## config.mk

```make
export PLATFORM = asap7
export DESIGN_NAME = pc_seq_flat
export DESIGN_NICKNAME = d
export VERILOG_FILES = /design/src/rtl/pc_seq_if.sv /design/src/rtl/pc_seq.sv /design/src/flat_wrapper.sv
export SDC_FILE = /design/constraint.sdc
export NUM_CORES = 1
export LEC_CHECK = 0
export BUFFER_PORTS_ARGS = -buffer_cell BUFx2_ASAP7_75t_R
export CAP_MARGIN = 10
export CORE_UTILIZATION = 53
export CORNER = BC
export DETAILED_ROUTE_END_ITERATION = 10
export PLACE_DENSITY = 0.83
export SKIP_CTS_REPAIR_TIMING = 1
export SLEW_MARGIN = 10
export SYNTH_ARGS = -nofsm -noshare
export SYNTH_HDL_FRONTEND = slang
export SYNTH_SLANG_ARGS = --single-unit
```

## constraint.sdc

```tcl
# times in ps, capacitances in fF
create_clock -name clk -period 280 [get_ports clk]
set_input_delay 28 -clock clk [delete_from_list [all_inputs] [get_ports clk]]
set_output_delay 28 -clock clk [all_outputs]
set_load 3 [all_outputs]
```

## src/rtl/pc_seq_if.sv

```systemverilog
// Fetch-side bundle between the PC sequencer and its surroundings:
// pc register, instruction memory, hazard unit and redirect sources.
interface pc_seq_if;
  logic [31:0] pc_q;
  logic [31:0] pc_d;
  logic        fetch_req;
  logic        fetch_gnt;
  logic        stall;
  logic        br_valid;
  logic [31:0] br_target;
  logic        trap_valid;
  logic [31:0] trap_target;
  logic        halt_req;
  logic        resume;
  logic        flush;
  logic        halted;

  modport master (
    output pc_q, fetch_gnt, stall,
    output br_valid, br_target,
    output trap_valid, trap_target,
    output halt_req, resume,
    input  pc_d, fetch_req, flush, halted
  );

  modport slave (
    input  pc_q, fetch_gnt, stall,
    input  br_valid, br_target,
    input  trap_valid, trap_target,
    input  halt_req, resume,
    output pc_d, fetch_req, flush, halted
  );
endinterface

```

## src/rtl/pc_seq.sv

```systemverilog
// Next-PC sequencer: BOOT/RUN/HALT control, redirect priority and
// a one-entry pending redirect held while fetch cannot advance.
module pc_seq #(
  parameter logic [31:0] RESET_VECTOR = 32'h0000_0000
) (
  input logic   clk,
  input logic   rst_n,
  pc_seq_if.slave bus
);

  typedef enum logic [1:0] {
    BOOT = 2'd0,
    RUN  = 2'd1,
    HALT = 2'd2
  } state_e;

  state_e      state_q, state_d;
  logic        pend_valid_q, pend_valid_d;
  logic        pend_trap_q, pend_trap_d;
  logic [31:0] pend_target_q, pend_target_d;

  logic [31:0] br_tgt;
  logic [31:0] trap_tgt;
  logic        advance;

  assign br_tgt   = bus.br_target & ~32'h3;
  assign trap_tgt = bus.trap_target & ~32'h3;
  assign advance  = (state_q == RUN) & bus.fetch_gnt & ~bus.stall;

  always_ff @(posedge clk or negedge rst_n) begin
    if (!rst_n) begin
      state_q       <= BOOT;
      pend_valid_q  <= 1'b0;
      pend_trap_q   <= 1'b0;
      pend_target_q <= 32'h0;
    end else begin
      state_q       <= state_d;
      pend_valid_q  <= pend_valid_d;
      pend_trap_q   <= pend_trap_d;
      pend_target_q <= pend_target_d;
    end
  end

  always_comb begin
    state_d = state_q;
    unique case (state_q)
      BOOT:    state_d = RUN;
      RUN:     if (bus.halt_req) state_d = HALT;
      HALT:    if (bus.resume) state_d = RUN;
      default: state_d = BOOT;
    endcase
  end

  // A queued trap is never displaced by a later branch.
  always_comb begin
    pend_valid_d  = pend_valid_q;
    pend_trap_d   = pend_trap_q;
    pend_target_d = pend_target_q;
    if (advance) begin
      pend_valid_d = 1'b0;
      pend_trap_d  = 1'b0;
    end else if (bus.trap_valid) begin
      pend_valid_d  = 1'b1;
      pend_trap_d   = 1'b1;
      pend_target_d = trap_tgt;
    end else if (bus.br_valid &&
                 !(pend_valid_q && pend_trap_q)) begin
      pend_valid_d  = 1'b1;
      pend_trap_d   = 1'b0;
      pend_target_d = br_tgt;
    end
  end

  always_comb begin
    bus.pc_d      = bus.pc_q;
    bus.fetch_req = 1'b0;
    bus.flush     = 1'b0;
    bus.halted    = 1'b0;
    unique case (state_q)
      BOOT: bus.pc_d = RESET_VECTOR;
      RUN: begin
        bus.fetch_req = 1'b1;
        if (advance) begin
          bus.flush = 1'b1;
          if (bus.trap_valid)
            bus.pc_d = trap_tgt;
          else if (bus.br_valid)
            bus.pc_d = br_tgt;
          else if (pend_valid_q)
            bus.pc_d = pend_target_q;
          else begin
            bus.pc_d  = bus.pc_q + 32'd4;
            bus.flush = 1'b0;
          end
        end
      end
      HALT: bus.halted = 1'b1;
      default: bus.pc_d = RESET_VECTOR;
    endcase
  end

endmodule

```

## src/flat_wrapper.sv

```systemverilog
// flat-port wrapper written by rule: the top's interface ports become plain ports
module pc_seq_flat 
#(
  parameter logic [31:0] RESET_VECTOR = 32'h0000_0000
)
  (clk, rst_n, bus_pc_q, bus_fetch_gnt, bus_stall, bus_br_valid, bus_br_target, bus_trap_valid, bus_trap_target, bus_halt_req, bus_resume, bus_pc_d, bus_fetch_req, bus_flush, bus_halted);
  pc_seq_if bus_i ();
  input logic clk;
  input logic rst_n;
  input wire logic [$bits(bus_i.pc_q)-1:0] bus_pc_q;
  input wire logic [$bits(bus_i.fetch_gnt)-1:0] bus_fetch_gnt;
  input wire logic [$bits(bus_i.stall)-1:0] bus_stall;
  input wire logic [$bits(bus_i.br_valid)-1:0] bus_br_valid;
  input wire logic [$bits(bus_i.br_target)-1:0] bus_br_target;
  input wire logic [$bits(bus_i.trap_valid)-1:0] bus_trap_valid;
  input wire logic [$bits(bus_i.trap_target)-1:0] bus_trap_target;
  input wire logic [$bits(bus_i.halt_req)-1:0] bus_halt_req;
  input wire logic [$bits(bus_i.resume)-1:0] bus_resume;
  output wire logic [$bits(bus_i.pc_d)-1:0] bus_pc_d;
  output wire logic [$bits(bus_i.fetch_req)-1:0] bus_fetch_req;
  output wire logic [$bits(bus_i.flush)-1:0] bus_flush;
  output wire logic [$bits(bus_i.halted)-1:0] bus_halted;
  assign bus_i.pc_q = bus_pc_q;
  assign bus_i.fetch_gnt = bus_fetch_gnt;
  assign bus_i.stall = bus_stall;
  assign bus_i.br_valid = bus_br_valid;
  assign bus_i.br_target = bus_br_target;
  assign bus_i.trap_valid = bus_trap_valid;
  assign bus_i.trap_target = bus_trap_target;
  assign bus_i.halt_req = bus_halt_req;
  assign bus_i.resume = bus_resume;
  assign bus_pc_d = bus_i.pc_d;
  assign bus_fetch_req = bus_i.fetch_req;
  assign bus_flush = bus_i.flush;
  assign bus_halted = bus_i.halted;
  pc_seq #(.RESET_VECTOR(RESET_VECTOR)) u_core (.clk(clk), .rst_n(rst_n), .bus(bus_i));
endmodule
```

; Word level (Yosys, flattened, before mapping)
; Cells that the tools add are included.
; Widths: inputs -> output; s select.
[totals]
regBits = 36
out_inout_bits = 35
[op_classes]
n_mux = 23
addsub = 1
n_reduce_logical = 8
eq_ne = 4
bitwise = 4
[ops]
columns = operator, count
row1 = $mux 32, 6
row2 = $pmux 32 s2, 1
row3 = $add 32x3->32 const B, 1
row4 = $mux 1, 13
row5 = $pmux 2 s3, 1
row6 = $mux 2, 2
row7 = $ne 2x2->1 const B, 2
row8 = $reduce_and 2->1, 2
row9 = $reduce_bool 3->1, 1
row10 = $and 1x1->1, 2
row11 = $eq 2x1->1 const B, 1
row12 = $eq 2x2->1 const B, 1
row13 = $logic_and 1x1->1, 2
row14 = $logic_not 2->1, 1
row15 = $not 1->1, 2
row16 = $reduce_bool 2->1, 1
row17 = $logic_not 1->1, 1

; Logic depth before layout (Yosys ltp)
; Gate-level depths: netlist (run 1).
[depth]
ltp_word = 6
ltp_mapped = 8
ltp_nobuf = 6

; Worst setup path after synthesis (run 1)
; No wires, ideal clock.
[synth_path]
path_kind = reg-to-output
start = register u_core.state_q[0]
end = output bus_pc_d[21]
n_path_buf = 2
stages_incl_launch_ff = 9
setup_slack_ps = 39.3
t_required_ps = 252.0
t_arrival_ps = 212.7
path_cell_list = DFFASRHQNx1 INVx2 NAND2x1 OR3x1 BUFx3 AO21x1 BUFx3 AO32x1 AO21x1
[synth_between]
elab_chain_len = 5
word_cells_on_any_way = 6
cone_classes = 2 x eq/ne / 2 x mux / 2 x bitwise
[synth_lines]
columns = element, line_no
row1 = "start, declared", pc_seq.sv:17  ; state_e state_q, state_d;
row2 = "start signal, assigned", pc_seq.sv:37  ; state_q <= state_d;
row3 = $eq 2x1->1, "pc_seq.sv:28, pc_seq.sv:79"
row4 = $and 1x1->1 (2 in series), pc_seq.sv:28  ; assign advance = (state_q == RUN) & bus.fetch_gnt & ~bus.stall;
row5 = $mux 32, pc_seq.sv:83  ; if (advance) begin
row6 = $pmux 32 s2 (*), pc_seq.sv:79  ; unique case (state_q)
row7 = "end, declared", flat_wrapper.sv:19  ; output wire logic [$bits(bus_i.pc_d)-1:0] bus_pc_d;
; Mark *: on every way between the ends. The rest lies on a longest branch, timed or not.

; Worst setup path in the final report (run 1)
[layout_path]
start = register u_core.state_q[0]
end = output bus_pc_d[29]
; Same word-level chain as after synthesis.

==> flow_metrics.tcl, run 1 <==
set metrics [dict create \
    final_area_um2 69.6 \
    start_util_pct 54.6 \
    h-tree-depth 2 \
    async_flop_share_pct 100 \
    synth.most_common_cell "AO21x1" \
    clock_sinks 34 \
    syn_area_per_cell_um2 0.120 \
    yosysSeqAreaShare_pct 23.3 \
    finalMaxSlewViolations 0 \
    ys_seq_elements 34 \
    clk_pin_slew_ps 25 \
    p_int_mw 0.739 \
    synth_top_cell_area_share_pct 23.3 \
    period_minus_slack_ps 279 \
    yosysWarningCount 1 \
    crit_arrival_ps 251 \
    ios 139 \
    path_class "reg -> out" \
    pwr-share-clk_pct 7.4 \
    diodes 0 \
    switching_share_pct 42.9 \
    p_per_area_mw_per_mm2 18600 \
    fin_crit_sh_pct 99.7 \
    core-area_um2 101 \
    root_buffer "BUFx2" \
    synth_ff_type "DFFASRHQNx1" \
    switchingPower_mw 0.556 \
    p_seq_share_pct 24.7 \
    initialDrtViolationCount 162 \
    row_count 37 \
    post-dp-hpwl_mm 1.11 \
    nFillCells 605 \
    cts_buffers 5 \
    crit_required_ps 252 \
    clock_latency_ps 40 \
    viasPerCell 7.48 \
    grt_pass1_wl_mm 2.31 \
    nets 732 \
    setup_viol 0 \
    synth_commonest_cells "AO21x1, NAND2x1, AND2x2, OA21x2, DFFASRHQNx1" \
    grt_use_total_pct 11.8 \
    ys_top_cells_by_area "DFFASRHQNx1, AO21x1, NAND2x1" \
    worstSetupStartpointType "flip-flop" \
    postRouteAntennaNets 0 \
    dieHeight_um 12.2 \
    wl_m2_um 502 \
    vias 5252 \
    power_leakage_nw 41.9 \
    endpoint "bus_pc_d[29]" \
    grt_overflow 0 \
    fmax_ghz 3.58 \
    r2r_slack_ps 23 \
    ys_types 37 \
    rr_endpoint "u_core.pend_target_q[26]$_DFFE_PN0P_" \
    critPathCaptureType "output pin" \
    gp_congestion 0.569 \
    rsz0062_at_grt "yes" \
    path_max_fanout 8 \
    min_path_type "in -> reg" \
    fin_util_pct 68.6 \
    wl_m3_um 718 \
    fp.dieW_um 12.2 \
    dr.pass1.iters 4 \
    cts_buffer_depth 2 \
    drc 0 \
    drive_gt1_share_pct 49.0 \
    max-vdd-ir-drop_uv 8330 \
    grt_max_degree 61 \
    slew_headroom_pct 61.7 \
    syn_area_um2 55.4 \
    hold_violations 0 \
    placed_area_um2 67.4 \
    syn_inst 462 \
    wl_per_cell_um 2.16 \
    tritoncts "built" \
    worst_hold_slack_ps 2.72 \
    fin_skew_ps 3.75 \
    wl_m4_um 232 \
    tightestPinTransition_ps 122 \
    status "completed" \
    synthToLayoutAreaGrowth_pct 25.7 \
    port_buffers 134 \
    hold_path_startpoint "bus_resume" \
    grt_pass1_vias 4910 \
    startpoint "u_core.state_q[0]$_DFFE_PN0P_" \
    dieArea_um2 149 \
    synth.largest_area_cell "DFFASRHQNx1" \
    cap_viol_max_count 0 \
    p_comb_share_pct 67.8 \
    ff2ff_path_depth 6 \
    totalWireLength_mm 1.52 \
    reg2reg_from "u_core.state_q[0]$_DFFE_PN0P_" \
    p_total_mw 1.30 \
    top_layer_used "M5" \
]
## stage by stage
stage	std cells	setup WS, ps	TNS (ps)
6_report	702	0.974	0
5_1_grt	702	-5.68	-42.8
4_1_cts	689	-29.8	-479
3_5_place_dp	682	16.6	0
3_3_place_gp	682	20.3	0
2_1_floorplan	495	39.3	0
## critical path, stage by stage (launching register included)
cell and delay [ps]:
DFFASRHQNx1 57, INVx2 23, NAND2x2 11, OR3x2 31, BUFx6f 18, OR3x1 20
AND3x1 12, AO221x1 21, BUFx3 16
## placed cells by master (no fill, tap or decap), types with 9 or more instances in the layout
cell,instances
BUFx3,25
OR2x2,9
AND2x2,42
OR3x1,13
AND3x1,20
NAND2x1,53
AOI21x1,13
OA211x2,13
AO32x1,12
AO221x1,10
BUFx2,131
AND4x1,19
XNOR2x2,10
INVx1,18
AO21x1,58
NOR2x1,13
TIEHIx1,34
OA21x2,40
DFFASRHQNx1,34
## logic make-up after synthesis
logic type,synth area share (%)
buffers and inverters,6.58
AO/OA/AOI/OAI,30.9
flip-flops,23.3
other,0.0790
AND/OR/NAND/NOR,32.9
XOR/XNOR,6.19
## layer usage
layer  track usage, %  vias to the layer above
M7                  0                        -
M6                  0                        0
M3               23.7                      456
M4               3.48                       62
M1                  -                     1972
M5               3.37                        0
M2               27.2                     2762
## registers in the layout, summed over array words and instances (netlist names)
| signal | cells |
|---|---|
| u_core.pend_target_q | 30 |
| u_core.state_q | 2 |
| u_core.pend_trap_q | 1 |
| u_core.pend_valid_q | 1 |
## power groups by stage
stage                     combinational (mW)  sequential (mW)  clock, mW
final                                  0.878            0.321     0.0964
after global routing                   0.909            0.324      0.103
after CTS                              0.805            0.326     0.0960
after detailed placement               0.802            0.331          0
after global placement                 0.794            0.329          0
after floorplan                        0.611            0.320          0
## layout make-up
type                       instances  area (um^2)  area share [%]
timing repair buffer             157         12.4            17.8
tap                               74         2.16            3.10
sequential                        34         12.9            18.5
multi-input combinational        377         39.3            56.5
tie                               34         1.49            2.14
inverter                          19        0.846            1.22
clock buffer                       7        0.510           0.733
## how the worst min path moves through the flow
| stage | endpoint | slack (ps) | cells past startpoint |
|---|---|---|---|
| CTS | u_core.state_q[1]$_DFFE_PN0P_ | -8 | 2 |
| finish | u_core.state_q[1]$_DFFE_PN0P_ | 3 | 3 |
| global placement | u_core.state_q[1]$_DFFE_PN0P_ | 36 | 2 |
| global route | u_core.state_q[1]$_DFFE_PN0P_ | 2 | 3 |
| detailed placement | u_core.state_q[1]$_DFFE_PN0P_ | 37 | 2 |
| floorplan | u_core.pend_target_q[10]$_DFFE_PN0P_ | 11 | 0 |
Power figures use the tool's default switching activity.
==> run 2: changes to the inputs <==
==> constraint.sdc (replaced) <==
# times in ps, capacitances in fF
create_clock -name clk -period 280 [get_ports clk]
set_input_delay 0 -clock clk [delete_from_list [all_inputs] [get_ports clk]]
set_output_delay 0 -clock clk [all_outputs]
set_load 3 [all_outputs]
==> run 2 against run 1 <==
  * Clock power is 41% higher
  * Largest cell class unchanged
  * Highest routed layer unchanged
  * Sequential power increased by 2%
  * Utilization increased by 4.4 points
  * Largest power group unchanged
  * Combinational power is 4.8% lower
  * Final cell count grew 10%
  * Flip-flop and latch count unchanged
  * Count of clock-buffer cells in the layout rose by 1
==> flow_metrics.tcl, run 2 (same netlist as run 1, synthesis figures left out) <==
set metrics [dict create \
    status "completed" \
    setup-tns-final_ps 0 \
    diodes 0 \
    post_layout_nonfiller_instances 772 \
    gp_congestion 0.573 \
    drc 0 \
    start_util_pct 54.6 \
    reg_top3 "u_core.pend_target_q: 30 flops, u_core.state_q: 2 flops" \
    nFillCells 545 \
    viasPerCell 7.28 \
    grt_use_total_pct 11.8 \
    hold_violations 0 \
    grt_overflow 0 \
    fp.dieW_um 12.2 \
    period_minus_slack_ps 272 \
    final_common_cell "BUFx2" \
    grt_max_degree 40 \
    top_usage_layer "M2" \
    clock_latency_ps 39 \
    wl_per_cell_um 2.02 \
    post-dp-hpwl_mm 1.12 \
    grt.m4_usage_pct 3.80 \
    use_m2_pct 26.8 \
    cap_viol_max_count 0 \
    max-vdd-ir-drop_uv 10600 \
    vias 5624 \
    fmax_ghz 3.67 \
    slew_headroom_pct 62.9 \
    grt_pass1_wl_mm 2.29 \
    h-tree-depth 2 \
    path_max_fanout 13 \
    clock_sinks 34 \
    cts_buffers 5 \
    port_buffers 134 \
    row_count 37 \
    root_buffer "BUFx2" \
    placed_cells 680 \
    fin_crit_sh_pct 97.2 \
    ios 139 \
    nets 801 \
    dr.pass1.iters 4 \
    critPathCaptureType "output pin" \
    tritoncts "built" \
    min_path_type "in -> reg" \
    largest_reg_flops 30 \
    initialDrtViolationCount 166 \
    path_class "reg -> out" \
    postRouteAntennaNets 0 \
    tightestPinTransition_ps 119 \
    core-area_um2 101 \
    mostFrequentLayoutCells "BUFx2, AO21x1, NAND2x1" \
    finalMaxSlewViolations 0 \
    crit_arrival_ps 272 \
    top_register "u_core.pend_target_q" \
    grt_use_m3_pct 23.8 \
    power_leakage_nw 43.4 \
    clk_pin_slew_ps 25 \
    cts_buffer_depth 2 \
    fin_skew_ps 2.94 \
    drive_gt1_share_pct 54.2 \
    grt_pass1_vias 4919 \
    synthToLayoutAreaGrowth_pct 33.7 \
    worstSetupStartpointType "flip-flop" \
    setup_viol 0 \
    crit_required_ps 280 \
    dieHeight_um 12.2 \
    totalWireLength_mm 1.56 \
    p_per_area_mw_per_mm2 17500 \
    dieArea_um2 149 \
]
==> run 2: cell types whose count changed in the layout (fill, tap and decap cells not counted), moves of 2 or more <==
cell | previous run | this run
BUFx2 | 131 | 223
BUFx3 | 25 | 10
AND2x4 | 2 | 0
AND2x2 | 42 | 44
BUFx6f | 8 | 2
==> run 2: power breakdown <==
part	switching (mW)	internal [mW]	leakage, nW	total (mW)
registers	0.0605	0.266	4.12	0.326
clock network	0.0671	0.0687	0.641	0.136
logic	0.420	0.416	38.7	0.836
total	0.548	0.750	43.4	1.30
==> run 2: layout make-up <==
| class | instances | area, um^2 | share of cell area [%] |
|---|---|---|---|
| multi-input combinational | 374 | 38.8 | 52.4 |
| timing repair buffer | 229 | 17.0 | 22.9 |
| sequential | 34 | 12.9 | 17.4 |
| tap | 74 | 2.16 | 2.91 |
| tie | 34 | 1.49 | 2.01 |
| clock buffer | 8 | 0.846 | 1.14 |
| inverter | 19 | 0.846 | 1.14 |
==> run 2: final timing paths <==
path / slack [ps] / end / from / cells after the start
setup reg to reg: 61 / u_core.pend_target_q[28]$_DFFE_PN0P_ / u_core.pend_valid_q$_DFFE_PN0P_ / 6
hold reg to reg: 49 / u_core.pend_target_q[29]$_DFFE_PN0P_ / u_core.pend_target_q[29]$_DFFE_PN0P_ / 2
min in group asynchronous: 0.8 / u_core.state_q[1]$_DFFE_PN0P_ / rst_n / 3
max in group asynchronous: 254 / u_core.pend_target_q[13]$_DFFE_PN0P_ / rst_n / 3
setup / recovery: 8 / bus_pc_d[29] / u_core.state_q[1]$_DFFE_PN0P_ / 7
hold / removal: 0.6 / u_core.pend_target_q[28]$_DFFE_PN0P_ / bus_trap_target[28] / 4
==> run 2: routing by layer <==
metal	wire length (um)	up-vias
M4	231	71
M2	498	2984
M6	0	0
M7	0	-
M5	62	0
M1	-	2103
M3	768	466
==> run 2: through the flow <==
stage / setup WS [ps] / hold WS [ps] / instance area (um^2) / total power, mW / utilization [%]
final: 7.71 / 0.596 / 74.0 / 1.30 / 73.0
after global placement: 45.1 / 8.34 / 67.0 / 1.11 / 66.1
after CTS: -4.08 / -35.6 / 67.9 / 1.25 / 66.9
after global routing: -0.205 / 0.262 / 74.0 / 1.34 / 73.0
after floorplan: 67.3 / -16.9 / 56.8 / 0.931 / -
after detailed placement: 41.8 / 9.00 / 67.0 / 1.12 / 66.1
==> run 2: critical path: stages, from the launching register on <==
cell	delay, ps
DFFASRHQNx1	67
AND4x2	45
BUFx3	26
NAND2x1	11
OR4x1	27
AND3x1	14
AO221x1	20
BUFx2	17
==> run 3: changes to the inputs <==
- CORE_UTILIZATION: 53 -> 57
- PLACE_DENSITY: 0.83 -> 0.95
- clock period: 280 -> 320 ps (I/O delays scaled with it)
==> run 3 against run 2 <==
  * The flow now finishes with violations (hold timing)
  * Flip-flop and latch count is the same
  * Sequential power shrank 12%
  * Clock skew shrank 0.34 ps
  * Critical path type unchanged
  * Largest cell class unchanged
==> flow_metrics.tcl, run 3 (same netlist as run 1, synthesis figures left out) <==
set metrics [dict create \
    status "finished, violations left" \
    fmax_ghz 3.37 \
    startpoint "u_core.state_q[0]$_DFFE_PN0P_" \
    setup-tns-final_ps 0 \
    gp_congestion 0.591 \
    path_max_fanout 16 \
    top_register "u_core.pend_target_q" \
    violations "hold timing" \
    grt_use_total_pct 12.5 \
    hold_violations 2 \
    drc 0 \
    crit_arrival_ps 296 \
    dieArea_um2 141 \
    diodes 0 \
    cts_buffer_depth 2 \
    clk_pin_slew_ps 23 \
    rsz0062_at_grt "no" \
    root_buffer "BUFx2" \
    cap_viol_max_count 0 \
    grt_overflow 0 \
    path_cells "INVx2 > NAND2x1 > OR3x1 > AO21x2 > BUFx3 > AO32x1 > BUFx2" \
    clock_latency_ps 38 \
    setup_viol 0 \
    slew_headroom_pct 62.0 \
    totalWireLength_mm 1.57 \
    tightestPinTransition_ps 121 \
    grt_pass1_vias 4988 \
    dr.pass1.iters 4 \
    drive_gt1_share_pct 53.6 \
    critPathCaptureType "output pin" \
    initialDrtViolationCount 175 \
    viasPerCell 7.36 \
    fin_crit_sh_pct 92.6 \
    cts_buffers 5 \
    reg_top3 "u_core.pend_target_q: 30 flops, u_core.state_q: 2 flops" \
    grt_max_degree 39 \
    period_minus_slack_ps 296 \
    multi_input_area_um2 38.8 \
    core-area_um2 95.5 \
    largest_reg_flops 30 \
    tritoncts "built" \
    finalMaxSlewViolations 0 \
    worstSetupStartpointType "flip-flop" \
    postRouteAntennaNets 0 \
    start_util_pct 58.0 \
    grt_pass1_wl_mm 2.29 \
    nets 795 \
    power_leakage_nw 43.0 \
    post-dp-hpwl_mm 1.10 \
    synthToLayoutAreaGrowth_pct 32.7 \
    mostFrequentLayoutCells "BUFx2, AO21x1, NAND2x1" \
    h-tree-depth 2 \
    crit_required_ps 320 \
    fin_skew_ps 2.60 \
    worst_hold_slack_ps -1.60 \
    ios 139 \
    clock_sinks 34 \
    final_common_cell "BUFx2" \
    path_class "reg -> out" \
    row_count 36 \
    dieHeight_um 11.9 \
    min_path_type "in -> async" \
    reg2reg_from "u_core.state_q[0]$_DFFE_PN0P_" \
    nFillCells 463 \
    wl_per_cell_um 2.05 \
    vias 5625 \
    fin_util_pct 76.9 \
    worst_path_largest_cell_delay_ps 56 \
    port_buffers 134 \
    p_per_area_mw_per_mm2 15300 \
    ff_latch_area_um2 12.9 \
    fp.dieW_um 11.9 \
    slowest_stage "DFFASRHQNx1" \
    max-vdd-ir-drop_uv 6290 \
]
==> run 3: cell type report <==
class / count / share of cell area (%)
Inverter: 19 / 1.15
Tie cell: 34 / 2.02
Timing Repair Buffer: 223 / 22.4
Multi-Input combinational cell: 374 / 52.8
Sequential cell: 34 / 17.5
Tap cell: 72 / 2.86
Clock buffer: 8 / 1.15
==> run 3: path summary, 6_finish.rpt <==
kind                                                   endpoint  slack, ps  cells past startpoint
max                                                bus_pc_d[10]         24                      7
min                               u_core.state_q[1]$_DFFE_PN0P_         -2                      3
max reg2reg                 u_core.pend_target_q[9]$_DFFE_PN0P_         99                      5
min reg2reg                u_core.pend_target_q[30]$_DFFE_PN0P_         48                      2
max in group asynchronous  u_core.pend_target_q[21]$_DFFE_PN0P_        293                      3
min in group clk           u_core.pend_target_q[26]$_DFFE_PN0P_        0.2                      4
==> run 3: critical path: cells and delay by family (launching register included) <==
family,cells,cell delay (ps)
AND/OR/NAND/NOR,2,66
flip-flops,1,56
buffers and inverters,3,63
AO/OA/AOI/OAI,2,67
==> run 3: per-layer routing <==
metal | track usage (%) | share of wire (%) | wire [um] | vias to the layer above
M1 | - | - | - | 2090
M2 | 27.0 | 28 | 446 | 2919
M3 | 26.7 | 51 | 798 | 536
M4 | 4.68 | 17 | 260 | 80
M5 | 2.62 | 4.1 | 65 | 0
M6 | 0 | 0 | 0 | 0
M7 | 0 | 0 | 0 | -
==> run 3: power breakdown <==
part / leakage, nW / internal (mW) / switching [mW] / total (mW)
logic: 38.2 / 0.355 / 0.367 / 0.723
registers: 4.12 / 0.232 / 0.0538 / 0.286
clock network: 0.641 / 0.0600 / 0.0577 / 0.118
total: 43.0 / 0.648 / 0.479 / 1.13
==> run 3: metrics by stage <==
step                area [um^2]  power (mW)  cells  hold WS [ps]  worst slack, ps
finish                     73.5        1.13    764         -1.60             23.6
global route               73.5        1.16    764         0.184             13.2
CTS                        67.5        1.09    683         -35.0             13.3
detailed placement         66.7       0.977    675          8.61             58.8
global placement           66.7       0.964    675          8.25             66.1
floorplan                  56.8       0.815    495         -16.9              107
